===== src/rtl/z80_bus_pkg.sv =====
// Shared Z80 bus definitions: bus widths and the ROM front-end state type.
package z80_bus_pkg;

  localparam int unsigned Z80_ADDR_W = 16;
  localparam int unsigned Z80_DATA_W = 8;

  typedef enum logic [2:0] {
    IDLE,
    FETCH,
    CAPTURE,
    WAITS,
    HOLD,
    DONE
  } rom_bus_state_t;

endpackage


===== src/rtl/rom_bus_ctrl.sv =====
// Z80 memory-read front end for a synchronous ROM.
// Decodes CPU read cycles inside a 2**ROM_ADDR_W byte window at BASE_ADDR,
// fires a one-cycle ROM read, stretches the CPU cycle with WAIT_n to cover
// the ROM's one-cycle latency plus WAIT_STATES extra cycles, then presents
// the captured byte with an output enable until the strobes go away.
//
// Ports:
//   clk         system clock, rising edge
//   rst_n       asynchronous active-low reset
//   cpu_addr    CPU address bus
//   cpu_mreq_n  CPU memory request, active low
//   cpu_rd_n    CPU read strobe, active low
//   cpu_wait_n  to CPU WAIT_n, low stretches the cycle
//   cpu_dout    read data toward the CPU data bus
//   cpu_doe     high while cpu_dout should drive the bus
//   rom_ena     ROM read enable, one-cycle pulse
//   rom_addr    registered ROM address
//   rom_dout    ROM read data, valid the cycle after rom_ena
module rom_bus_ctrl
  import z80_bus_pkg::*;
#(
  parameter int unsigned         ROM_ADDR_W  = 14,
  parameter logic [Z80_ADDR_W-1:0] BASE_ADDR = 16'h0000,
  parameter int unsigned         WAIT_STATES = 0
) (
  input  logic                  clk,
  input  logic                  rst_n,
  input  logic [Z80_ADDR_W-1:0] cpu_addr,
  input  logic                  cpu_mreq_n,
  input  logic                  cpu_rd_n,
  output logic                  cpu_wait_n,
  output logic [Z80_DATA_W-1:0] cpu_dout,
  output logic                  cpu_doe,
  output logic                  rom_ena,
  output logic [ROM_ADDR_W-1:0] rom_addr,
  input  logic [Z80_DATA_W-1:0] rom_dout
);

  if (WAIT_STATES > 7 || ROM_ADDR_W >= 16 || ROM_ADDR_W == 0) begin : g_param_check
    $fatal(1, "rom_bus_ctrl: WAIT_STATES must be 0..7 and ROM_ADDR_W 1..15");
  end

  localparam logic [2:0] WAIT_INIT = 3'(WAIT_STATES);

  rom_bus_state_t state, state_next;
  logic [2:0]     wait_cnt;
  logic           active;
  logic           hit;

  assign active = !cpu_mreq_n && !cpu_rd_n;
  assign hit    = active &&
                  (cpu_addr[Z80_ADDR_W-1:ROM_ADDR_W] == BASE_ADDR[Z80_ADDR_W-1:ROM_ADDR_W]);

  // State register
  always_ff @(posedge clk or negedge rst_n) begin
    if (!rst_n) state <= IDLE;
    else        state <= state_next;
  end

  // Address capture, data capture and wait-state counter
  always_ff @(posedge clk or negedge rst_n) begin
    if (!rst_n) begin
      rom_addr <= '0;
      cpu_dout <= '0;
      wait_cnt <= '0;
    end else begin
      case (state)
        IDLE: if (hit) rom_addr <= cpu_addr[ROM_ADDR_W-1:0];
        // An aborted cycle leaves the previous byte on cpu_dout.
        CAPTURE: if (active) begin
          cpu_dout <= rom_dout;
          wait_cnt <= WAIT_INIT;
        end
        WAITS: if (active) wait_cnt <= wait_cnt - 3'd1;
        default: ;
      endcase
    end
  end

  // Next-state logic
  always_comb begin
    state_next = state;
    case (state)
      IDLE:    if (hit) state_next = FETCH;
      FETCH:   state_next = active ? CAPTURE : IDLE;
      CAPTURE: if (!active)            state_next = IDLE;
               else if (WAIT_STATES > 0) state_next = WAITS;
               else                    state_next = HOLD;
      WAITS:   if (!active)             state_next = IDLE;
               else if (wait_cnt == 3'd1) state_next = HOLD;
      HOLD:    if (!active) state_next = DONE;
      DONE:    state_next = IDLE;
      default: state_next = IDLE;
    endcase
  end

  // Outputs; wait is qualified with rst_n so a hit seen while reset is
  // asserted cannot hold the CPU.
  always_comb begin
    rom_ena    = 1'b0;
    cpu_doe    = 1'b0;
    cpu_wait_n = 1'b1;
    case (state)
      IDLE:                  if (hit && rst_n) cpu_wait_n = 1'b0;
      FETCH: begin
        rom_ena    = 1'b1;
        cpu_wait_n = 1'b0;
      end
      CAPTURE, WAITS:        cpu_wait_n = 1'b0;
      HOLD:                  cpu_doe = 1'b1;
      default: ;
    endcase
  end

endmodule


===== config.mk =====
export PLATFORM = asap7
export DESIGN_NAME = rom_bus_ctrl
export DESIGN_NICKNAME = d
export VERILOG_FILES = /design/src/rtl/z80_bus_pkg.sv /design/src/rtl/rom_bus_ctrl.sv
export SDC_FILE = /design/constraint.sdc
export NUM_CORES = 1
export LEC_CHECK = 0
export BUFFER_PORTS_ARGS = -buffer_cell BUFx2_ASAP7_75t_R
export CORE_ASPECT_RATIO = 0.75
export CORE_MARGIN = 1
export CORE_UTILIZATION = 55
export CORNER = TC
export CTS_CLUSTER_DIAMETER = 15
export DETAILED_ROUTE_END_ITERATION = 7
export GPL_TIMING_DRIVEN = 1
export HOLD_SLACK_MARGIN = 5.0
export PLACE_DENSITY = 0.85
export SKIP_CTS_REPAIR_TIMING = 1
export SYNTH_ARGS = -nofsm -noshare
export SYNTH_HDL_FRONTEND = slang
export SYNTH_SLANG_ARGS = --single-unit

===== constraint.sdc =====
# times in ps, capacitances in fF
create_clock -name clk -period 340 [get_ports clk]
set_input_delay 17 -clock clk [delete_from_list [all_inputs] [get_ports clk]]
set_output_delay 17 -clock clk [all_outputs]
set_load 3 [all_outputs]

# Word-level counts from Yosys, hierarchy flattened
# Cells that the tools add are included.
# totals
wordCells	42
out_inout_bits	25
ff_bits	28
inputBits	28
# op_classes
reduce_logical	13
muxes	14
n_eq_ne	10
addsub	1
# op_table
operator	n
3-bit 2-to-1 mux	7
3-bit case mux with 5 select lines	1
2-bit inequality test, second input constant	4
3-bit by 1-bit == test with 1-bit output, second input constant	2
3-bit by 2-bit == test with 1-bit output, second input constant	2
3-bit case mux with 2 select lines	1
3-bit AND reduction	2
2-bit AND reduction	2
3-bit == test, second input constant	1
1-bit logical AND	3
3-bit zero test	1
1-bit 2-to-1 mux	3
3-bit inequality test, second input constant	1
3-bit OR reduction	1
3-bit by 1-bit subtractor with 3-bit output, second input constant	1
1-bit zero test	2
2-bit zero test	1
2-bit 2-to-1 mux	1
1-bit case mux with 2 select lines	1
2-bit nonzero test	1

# Depth between registers and ports, before layout
# Gate-level depths: netlist (run 1).
# depth
ltp_word	6
depth_mapped	5
ltp_nobuf	3

# Worst setup path after synthesis (run 1)
# Ideal clock, no wire load.
# synth_timing
path_kind	reg-to-reg
start	register state[1]
end	register wait_cnt[0]
arrival_ps	193.0
setup_time_ps	27.9
synth_period_minus_slack_ps	220.9
path_buffers	2
stages_incl_launch_ff	6
required_ps	312.1
slack_ps	119.1
cell_sequence	DFFASRHQNx1 -> BUFx3 -> OR3x1 -> BUFx6f -> OR4x1 -> OAI21x1
# synth_via
elab_chain_cells	3
word_cells_on_any_way	7
cone_classes	eq/ne: 4; mux: 1; reduce/logical: 2
# synth_lines
item	line	text
from (decl)	rom_bus_ctrl.sv:45	rom_bus_state_t state, state_next;
from (signal assigned)	rom_bus_ctrl.sv:57	else state <= state_next;
3-bit by 2-bit == test with 1-bit output	rom_bus_ctrl.sv:67	case (state)
2-bit inequality test (no source line) or 2-bit nonzero test (tied branches)	n/a	
3-bit AND reduction (no source line)	n/a	
to (signal assigned)	rom_bus_ctrl.sv:74	WAITS: if (active) wait_cnt <= wait_cnt - 3'd1;
to (decl)	rom_bus_ctrl.sv:46	logic [2:0] wait_cnt;
# Several ways; a longest one is shown, not always the timed one.
# A chain may end at the register's enable or synchronous reset.

# Worst setup path in the final report (run 1)
# layout_timing
start	register state[0]
end	output cpu_wait_n
# layout_via
elab_chain_cells	3
word_cells_on_any_way	6
cone_classes	eq/ne: 3; mux: 1; reduce/logical: 2
# layout_lines
item	line	text
3-bit by 2-bit == test with 1-bit output or 3-bit by 1-bit == test with 1-bit output (tied branches)	rom_bus_ctrl.sv:103	case (state)
3-bit OR reduction (no source line)	n/a	
1-bit case mux with 2 select lines *	rom_bus_ctrl.sv:103	
to (decl)	rom_bus_ctrl.sv:31	output logic cpu_wait_n,
# Every way passes the cells marked *; elsewhere a longest branch is shown, timed or not.

==> flow_summary_export.csv, run 1 <==
group,metric,value,unit
synthesis,ys_ff_latch,28,
sta,hold_violations,0,
sta,max_freq,3.42,GHz
critical_path,cp-start-kind,"register",
power_and_ir_drop,finalPower,0.000347,W
placement,gp_congestion,0.544,
global_route,overflow,0,
critical_path,critPathKind,"register to output pin",
run_status,status,"finished clean",
sta,skew,5.52,ps
clocking,insertion_delay,52,ps
critical_path,crit_slowest_cell,"DFFASRHQNx1",
die,chipWidth,9.15,µm
critical_path,cp_top_family,"flip-flops",
drt,wl_per_cell,1.52,µm
sta,min_period,293,ps
clocking,cts.sink_count,28,
synthesis,async_reset_ff_frac,1.00,
power_and_ir_drop,ir_drop,3.21,mV
sta,setup_viol,0,
global_route,grt_usage,0.0792,
clocking,h-tree-depth,1,
drt,firstDrtPassIters,3,
synthesis,yosysSeqAreaShare,0.503,
clocking,cts_tree,"done",
sta,slew_headroom,0.655,
critical_path,cp_max_fo,12,
placement,post-dp-hpwl,315,µm
synthesis,synth_top_cell_by_area,"DFFASRHQNx1",
power_and_ir_drop,power_density,11700,mW/mm²
synthesis,syn-instance-count,142,
power_and_ir_drop,power.leakage,21.0,nW
drt,vias_per_cell,5.79,
critical_path,crit_required,323,ps
die,fp.coreArea,36.6,µm²
flow_run,drv_cap,0,
drt,ant_nets,0,
critical_path,critPathBufInv,1,
critical_path,end_kind,"output pin",
drt,drt_iter0_markers,18,
drt,vias,1725,
sta,min_period_over_period,0.861,
synthesis,yosys_warnings,1,
sta,slew_violations,0,
clocking,cts-root-buf,"BUFx2",
drt,drc_errors,0,
sta,setup-tns-final,0,ps
sta,worst_slew_pin_slew,110,ps
synthesis,ys_types,27,
placement,place.port_buffers,52,
global_route,grt_pass1_vias,1517,
die,rows,19,
die,dieArea,67.4,µm²
hold_path,hold_path_class,"primary input to register",
synthesis,syn_area,21.1,µm²
critical_path,critPathArrivalTime,276,ps
sta,rsz0062_at_grt,"no",
synthesis,synthTopCellsByArea,"DFFASRHQNx1 (50%), OA21x2 (11%), OAI21x1 (8.3%), INVx1 (5.8%), OR3x1 (5.0%)",
global_route,grt_max_degree,29,
critical_path,cp_cell_sequence,"OA211x2 -> OR2x2 -> BUFx2",
synthesis,ys.flop_type,"DFFASRHQNx1",
critical_path,critical_path.max_stage_delay,111,ps
cells_and_area,nets,289,
drt,drt_wl_total,452,µm
cells_and_area,diodes,0,
die,ios,53,
cells_and_area,drive_above_1_share,0.496,
die,start_util,0.577,
clocking,cts_buffer_depth,2,
clocking,path_clk_slew,47,ps
cells_and_area,syn_to_final_growth,41.0,%
die,die_h,7.37,µm
synthesis,avgSynthCellArea,0.149,µm²
global_route,grt_pass1_wl,681,µm
clocking,numCtsBuffers,3,
synthesis,synth_top_area_frac,0.503,
flip-flops by register name, summed over array words and instances, names as in the netlist:
signal / count
rom_addr: 14
state: 3
cpu_dout: 8
wait_cnt: 3
layout by cell type (no fill, tap or decap):
| cell | netlist | layout |
|---|---|---|
| BUFx2 | 1 | 95 |
| AO22x1 | 1 | 1 |
| TIEHIx1 | 1 | 28 |
| OA211x2 | 2 | 2 |
| AND5x1 | 1 | 1 |
| AO32x1 | 2 | 2 |
| OR2x2 | 1 | 1 |
| NAND3x2 | 1 | 1 |
| OR2x6 | 1 | 1 |
| INVx1 | 28 | 28 |
| AND2x2 | 3 | 3 |
| AOI211x1 | 1 | 1 |
| AOI21x1 | 2 | 2 |
| DFFASRHQNx1 | 28 | 28 |
| AO21x1 | 3 | 3 |
| OAI21x1 | 15 | 15 |
| OA21x2 | 22 | 22 |
| NAND2x1 | 1 | 1 |
| NOR3x1 | 1 | 1 |
| AND3x1 | 3 | 3 |
| BUFx3 | 3 | 3 |
| OR4x1 | 2 | 2 |
| BUFx8 | 0 | 1 |
| NOR2x1 | 3 | 3 |
| OR3x1 | 12 | 12 |
Yosys cell counts (2+ instances only):
cell type,instances
AOI21x1,2
OA21x2,22
AO21x1,3
AND2x2,3
BUFx6f,2
OA211x2,2
INVx1,28
DFFASRHQNx1,28
AO32x1,2
OR4x1,2
NOR2x1,3
OR3x1,12
OAI21x1,15
BUFx3,3
AND3x1,3
path summary, 6_finish.rpt:
path                                          start                  endpoint  slack (ps)  cells past startpoint
max                            state[0]$_DFFE_PN0P_                cpu_wait_n          47                      3
min                                    cpu_addr[15]      state[0]$_DFFE_PN0P_           7                      4
max reg2reg                    state[1]$_DFFE_PN0P_   cpu_dout[0]$_DFFE_PN0P_          72                      3
min reg2reg                rom_addr[12]$_DFFE_PN0P_  rom_addr[12]$_DFFE_PN0P_          68                      2
max in group asynchronous                     rst_n   cpu_dout[3]$_DFFE_PN0P_         294                      4
min in group asynchronous                     rst_n   cpu_dout[0]$_DFFE_PN0P_          13                      4
final cells by class:
type,count,area (µm²)
fill,158,6.81
clock buffer,4,0.394
tie,28,1.22
timing repair buffer,95,6.97
tap,38,1.11
inverter,28,1.22
sequential,28,10.6
multi-input combinational,77,8.22
logic make-up (layout without fill, tap and decap cells):
family                 after synthesis  after routing  share of synthesized area
other                                1             28                    0.00207
AOI/OAI and AO/OA                   48             48                      0.249
buffers and inverters               36            127                      0.106
DFF                                 28             28                      0.503
and+or+nand+nor                     29             29                      0.140
power breakdown:
group	total, W	leakage (nW)	switching (W)	internal, W
logic	0.000152	15.6	0.0000785	0.0000738
clock network	0.0000475	0.443	0.0000285	0.0000191
registers	0.000147	4.99	0.0000235	0.000124
total	0.000347	21.0	0.000130	0.000216
worst register-to-register path, delay by kind of cell, from the launching register on:
kind,cells,stage delay (ps)
AOI/OAI and AO/OA,1,34
DFF,1,100
and+or+nand+nor,2,119
metrics by stage:
stage	util	hold WS, ps	cells	setup slack [ps]	area [µm²]
after CTS	0.734	-22.5	258	48.2	26.8
after floorplan	-	-4.16	169	119	22.3
after global routing	0.814	7.74	298	40.8	29.8
final	0.814	7.40	298	47.2	29.8
after global placement	0.723	44.2	254	93.9	26.4
after detailed placement	0.723	44.4	254	83.8	26.4
routing by layer:
layer / GRT usage / wire length, µm / up-vias
M3: 0.155 / 223 / 140
M7: 0 / 0 / -
M6: 0 / 0 / 0
M2: 0.170 / 155 / 881
M5: 0.0266 / 17 / 0
M1: - / - / 675
M4: 0.0369 / 55 / 29
Power figures use the tool's default switching activity.
==> run 2, diff against run 1 <==
--- a/config.mk
+++ b/config.mk
@@ -12,6 +12,7 @@
 export CORNER = TC
 export CTS_CLUSTER_DIAMETER = 15
 export DETAILED_ROUTE_END_ITERATION = 7
+export GPL_ROUTABILITY_DRIVEN = 0
 export GPL_TIMING_DRIVEN = 1
 export HOLD_SLACK_MARGIN = 5.0
 export PLACE_DENSITY = 0.85
==> constraint.sdc (replaced) <==
# times in ps, capacitances in fF
create_clock -name clk -period 340 [get_ports clk]
set_input_delay 51 -clock clk [delete_from_list [all_inputs] [get_ports clk]]
set_output_delay 51 -clock clk [all_outputs]
set_load 3 [all_outputs]
==> run 2 against run 1 <==
Flip-flop and latch count stayed put. Die area stayed put. Critical path depth stayed put. Register-to-register slack worse by 2 ps. Hold slack better by 2.9 ps. Global-route usage hardly changed. Sequential share of layout area is 4.0 points higher. Combinational power is 5% lower. Clock power is 17% lower.
==> flow_summary_export.csv, run 2 (synthesis gave the netlist of run 1 again) <==
group,metric,value,unit
run_status,status,"finished clean",
critical_path,critPathArrivalTime,275,ps
drt,drt_wl_total,407,µm
cells_and_area,reg_top3,"rom_addr (14), cpu_dout (8)",
drt,wl_per_cell,1.58,µm
sta,worst_slack,14.0,ps
die,ios,53,
drt,m2_length,145,µm
cells_and_area,syn_to_final_growth,26.7,%
cells_and_area,final_cell_mix,"BUFx2 (55), INVx1 (28), DFFASRHQNx1 (28), TIEHIx1 (28), OA21x2 (22)",
critical_path,startpoint,"state[0]$_DFFE_PN0P_",
sta,min_period_over_period,0.959,
critical_path,crit_required,289,ps
flow_run,drv_cap,0,
hold_path,holdPathStages,2,
global_route,grt_max_degree,29,
placement,place.port_buffers,52,
clocking,cts_tree,"done",
critical_path,critPathKind,"register to output pin",
clocking,cts_buffer_depth,2,
clocking,path_clk_slew,48,ps
critical_path,end_kind,"output pin",
drt,dr_wl_m3,197,µm
die,rows,19,
sta,skew,4.34,ps
clocking,insertion_delay,52,ps
critical_path,ff2ff_path_depth,3,
critical_path,cp_max_fo,12,
die,fp.coreArea,36.6,µm²
hold_path,hold_path_startpoint,"cpu_addr[12]",
global_route,use_m3,0.168,
clocking,h-tree-depth,1,
global_route,grt_pass1_wl,682,µm
sta,setup_viol,0,
critical_path,reg2reg_from,"state[1]$_DFFE_PN0P_",
clocking,cts-root-buf,"BUFx2",
power_and_ir_drop,finalPower,0.000331,W
cells_and_area,nets,249,
global_route,gr-usage-m2,0.167,
power_and_ir_drop,power.leakage,18.1,nW
cells_and_area,largest_register_ffs,14,
global_route,grt_pass1_vias,1530,
drt,drc_errors,0,
cells_and_area,regMostFlops,"rom_addr",
die,dieArea,67.4,µm²
sta,setup-tns-final,0,ps
critical_path,reg2reg_to,"cpu_dout[5]$_DFFE_PN0P_",
placement,post-dp-hpwl,331,µm
global_route,grt_usage,0.0797,
die,chipWidth,9.15,µm
drt,vias_per_cell,5.84,
critical_path,critPathCapture,"cpu_wait_n",
hold_path,hold_path_class,"primary input to register",
clocking,numCtsBuffers,3,
cells_and_area,layout_commonest_cell,"BUFx2",
drt,drt_iter0_markers,34,
critical_path,rrSetupSlack,70,ps
drt,firstDrtPassIters,2,
sta,max_freq,3.07,GHz
drt,wl_m4,43,µm
sta,rsz0062_at_grt,"no",
critical_path,cp-start-kind,"register",
drt,vias,1507,
placement,place_ws,80.1,ps
cells_and_area,diodes,0,
sta,worst_slew_pin_slew,110,ps
die,die_h,7.37,µm
sta,slew_headroom,0.656,
power_and_ir_drop,ir_drop,3.06,mV
cells_and_area,drive_above_1_share,0.405,
global_route,grt.busiest_layer,"M3",
drt,ant_nets,0,
clocking,cts.sink_count,28,
sta,slew_violations,0,
die,start_util,0.577,
sta,min_period,326,ps
sta,hold_violations,0,
global_route,globalRoutem4Util,0.0310,
global_route,overflow,0,
cells_and_area,nFillCells,193,
power_and_ir_drop,power_density,12400,mW/mm²
==> run 2: worst max-delay path, cell delays in order, from the launching register on <==
cell and delay, ps:
DFFASRHQNx1 110, OA211x2 65, OR2x2 24, BUFx2 23
==> run 2: metrics by stage <==
stage          instances  utilization  instance area (µm²)  hold slack [ps]
2_1_floorplan        169            -                 22.3             29.8
3_5_place_dp         254        0.723                 26.4             70.8
5_1_grt              258        0.731                 26.7             6.93
4_1_cts              258        0.731                 26.7             9.74
3_3_place_gp         254        0.723                 26.4             70.1
6_report             258        0.731                 26.7             10.3
==> run 2: cell type report <==
| class | instances | area [µm²] | share of cell area |
|---|---|---|---|
| tie cells | 28 | 1.22 | 0.0458 |
| inverters | 28 | 1.22 | 0.0458 |
| multi-input cells | 77 | 8.22 | 0.308 |
| clock buffers | 3 | 0.219 | 0.00818 |
| well taps | 38 | 1.11 | 0.0414 |
| flip-flops and latches | 28 | 10.6 | 0.397 |
| clock inverters | 1 | 0.0729 | 0.00273 |
| repair buffers | 55 | 4.05 | 0.152 |
==> run 2: power by group <==
| group | internal [W] | switching (W) |
|---|---|---|
| clock network | 0.0000105 | 0.0000288 |
| logic | 0.0000680 | 0.0000761 |
| registers | 0.000124 | 0.0000237 |
==> run 2: worst min path at each step <==
stage,slack [ps],to
CTS,10,rom_addr[12]$_DFFE_PN0P_
finish,10,rom_addr[12]$_DFFE_PN0P_
detailed placement,71,wait_cnt[2]$_DFFE_PN0P_
global placement,70,wait_cnt[0]$_DFFE_PN0P_
floorplan,30,cpu_dout[0]$_DFFE_PN0P_
global route,7,rom_addr[12]$_DFFE_PN0P_
==> run 2: metal layers <==
metal | part of all wire | vias up
M7 | 0 | -
M6 | 0 | 0
M5 | 0.049 | 0
M4 | 0.11 | 31
M3 | 0.48 | 115
M2 | 0.36 | 766
M1 | - | 595
==> run 3, diff against run 2 <==
--- a/config.mk
+++ b/config.mk
@@ -5,6 +5,7 @@
 export SDC_FILE = /design/constraint.sdc
 export NUM_CORES = 1
 export LEC_CHECK = 0
+export ABC_AREA = 1
 export BUFFER_PORTS_ARGS = -buffer_cell BUFx2_ASAP7_75t_R
 export CORE_ASPECT_RATIO = 0.75
 export CORE_MARGIN = 1
==> run 3 against run 2 <==
Total power increased by 33%. Cell count did not move. Clock skew grew 0.74 ps. Setup slack gained 10 ps. Register-to-register slack got worse by 6 ps. Flip-flop and latch count is the same. Highest routed layer unchanged. Area after synthesis up 0.14%. Sequential power up 34%.
==> flow_summary_export.csv, run 3 <==
group,metric,value,unit
cells_and_area,regMostFlops,"rom_addr",
cells_and_area,diodes,0,
cells_and_area,syn_to_final_growth,27.0,%
clocking,cts.sink_count,28,
sta,hold_violations,0,
cells_and_area,multiInputGateArea,8.30,µm²
global_route,grt_max_degree,29,
clocking,numCtsBuffers,3,
power_and_ir_drop,p_comb_frac,0.461,
power_and_ir_drop,finalPower,0.000439,W
die,start_util,0.578,
sta,max_freq,3.17,GHz
critical_path,critPathKind,"register to output pin",
cells_and_area,register_area,10.6,µm²
power_and_ir_drop,swShare,0.411,
synthesis,async_reset_ff_frac,1.00,
critical_path,crit_cells,5,
synthesis,synthTopCellsByArea,"DFFASRHQNx1 (50%), OAI21x1 (9.9%), NAND2x1 (8.3%), INVx1 (6.2%), AO21x2 (3.9%)",
clocking,cts_tree,"done",
critical_path,cp_max_fo,6,
global_route,grt_pass1_wl,608,µm
die,die_h,7.37,µm
global_route,grt_usage,0.0712,
cells_and_area,nFillCells,195,
critical_path,ff2ff_path_depth,6,
drt,firstDrtPassIters,2,
synthesis,syn_area,21.1,µm²
hold_path,holdPathStages,3,
critical_path,critPathArrivalTime,265,ps
sta,worst_slack,24.5,ps
critical_path,crit_required,289,ps
sta,setup_viol,0,
placement,place_ws,70.8,ps
clocking,path_clk_slew,48,ps
critical_path,cp_top_family,"flip-flops",
placement,post-dp-hpwl,297,µm
sta,min_period,316,ps
cells_and_area,reg_top3,"rom_addr (14), cpu_dout (8)",
power_and_ir_drop,power.switching,0.000181,W
synthesis,avgSynthCellArea,0.151,µm²
drt,dr_wl_m3,165,µm
drt,vias_per_cell,5.46,
drt,ant_nets,0,
synthesis,synth.most_common_cell,"INVx1",
die,chipWidth,9.16,µm
drt,m2_length,133,µm
sta,slew_headroom,0.541,
flow_run,drv_cap,0,
power_and_ir_drop,ir_drop,3.89,mV
drt,wl_per_cell,1.41,µm
clocking,cts-root-buf,"BUFx2",
drt,drt_wl_total,363,µm
die,fp.coreArea,36.6,µm²
power_and_ir_drop,power.leakage,17.2,nW
sta,worst_slew_pin_slew,147,ps
power_and_ir_drop,seqPwrFrac,0.448,
synthesis,yosysSeqAreaShare,0.502,
critical_path,cp-start-kind,"register",
synthesis,ys_top_cells_by_count,"INVx1 (30), DFFASRHQNx1 (28), NAND2x1 (20)",
cells_and_area,layout_commonest_cell,"BUFx2",
drt,vias,1409,
critical_path,end_kind,"output pin",
global_route,grt_pass1_vias,1435,
die,dieArea,67.5,µm²
drt,wl_m4,32,µm
synthesis,synth_top_cell_by_area,"DFFASRHQNx1",
sta,rsz0062_at_grt,"no",
die,ios,53,
die,rows,19,
drt,drc_errors,0,
critical_path,critPathBufInv,2,
critical_path,crit_slowest_cell,"DFFASRHQNx1",
placement,place.port_buffers,52,
sta,slew_violations,0,
synthesis,ys_ff_latch,28,
power_and_ir_drop,internal_power,0.000259,W
drt,drt_iter0_markers,13,
synthesis,ys.flop_type,"DFFASRHQNx1",
sta,setup-tns-final,0,ps
power_and_ir_drop,power_frac_clock,0.091,
power_and_ir_drop,power_density,16400,mW/mm²
critical_path,critical_path.max_stage_delay,87,ps
cells_and_area,largest_register_ffs,14,
sta,skew,5.08,ps
clocking,insertion_delay,53,ps
cells_and_area,drive_above_1_share,0.359,
synthesis,synth_top_area_frac,0.502,
global_route,overflow,0,
synthesis,ys_types,23,
synthesis,syn-instance-count,140,
cells_and_area,nets,249,
sta,min_period_over_period,0.928,
critical_path,cp_cell_sequence,"NAND2x2 -> INVx1 -> NAND3x1 -> NAND2x1 -> BUFx2",
clocking,cts_buffer_depth,2,
cells_and_area,utilization,0.734,
hold_path,hold_path_class,"primary input to register",
cells_and_area,final_cell_mix,"BUFx2 (55), INVx1 (30), DFFASRHQNx1 (28), TIEHIx1 (28), NAND2x1 (19)",
run_status,status,"finished clean",
clocking,h-tree-depth,1,
synthesis,yosys_warnings,1,
## run 3: changes by cell type in the layout (fill, tap and decap cells not counted), moves of 2 or more
cell,delta
INVx1,+2
AO21x2,+8
OR4x1,-2
BUFx3,-2
OR3x1,-11
OAI21x1,+3
OA211x2,-2
NAND2x2,+2
NOR2x1,+6
NAND2x1,+18
OA21x2,-19
AO32x1,-2
AO21x1,-2
NOR2x2,+4
## run 3: stage by stage
stage	hold slack, ps	cells	cell area (µm²)
6_report	9.50	258	26.8
5_1_grt	6.81	258	26.8
4_1_cts	8.64	258	26.8
3_5_place_dp	56.9	254	26.5
3_3_place_gp	56.5	254	26.5
2_1_floorplan	29.8	167	22.3
## run 3: path summary, 6_finish.rpt
check                                              start                       end  slack (ps)
worst max-delay path                state[1]$_DFFE_PN0P_                cpu_wait_n          24
worst min-delay path                         cpu_addr[3]   rom_addr[3]$_DFFE_PN0P_           9
worst max register to register      state[2]$_DFFE_PN0P_   cpu_dout[4]$_DFFE_PN0P_          63
worst min register to register  rom_addr[11]$_DFFE_PN0P_  rom_addr[11]$_DFFE_PN0P_          54
max in group asynchronous                          rst_n   wait_cnt[2]$_DFFE_PN0P_         297
min in group asynchronous                          rst_n   rom_addr[9]$_DFFE_PN0P_          14
## run 3: power by group through the flow
stage | Combinational [W] | Clock [W] | Sequential, W
2_1_floorplan | 0.000143 | 0 | 0.000195
3_3_place_gp | 0.000200 | 0 | 0.000199
3_5_place_dp | 0.000203 | 0 | 0.000200
4_1_cts | 0.000204 | 0.0000408 | 0.000196
5_1_grt | 0.000212 | 0.0000432 | 0.000200
6_report | 0.000203 | 0.0000399 | 0.000197
## run 3: kinds of logic (layout without fill, tap and decap cells)
logic type,count (synthesis),count (layout),synth area share
flops,28,28,0.502
buf+inv,35,88,0.106
compound gates,35,35,0.193
simple gates,41,41,0.197
other cells,1,28,0.00207
## run 3: final cells by class
| class | count | share of cell area |
|---|---|---|
| flip-flops and latches | 28 | 0.395 |
| multi-input cells | 76 | 0.309 |
| repair buffers | 53 | 0.144 |
| inverters | 31 | 0.0532 |
| tie cells | 28 | 0.0456 |
| well taps | 38 | 0.0413 |
| clock buffers | 3 | 0.00815 |
| clock inverters | 1 | 0.00272 |
## run 3: metal layers
layer,part of all wire,track usage
M5,0.088,0.0437
M6,0,0
M7,0,0
M3,0.45,0.143
M2,0.37,0.142
M4,0.088,0.0242
## run 3: worst reg2reg max path, delay by kind of cell, from the launching register on
family / cells / stage delay [ps]
flops: 1 / 104
buf+inv: 1 / 24
compound gates: 1 / 21
simple gates: 4 / 114
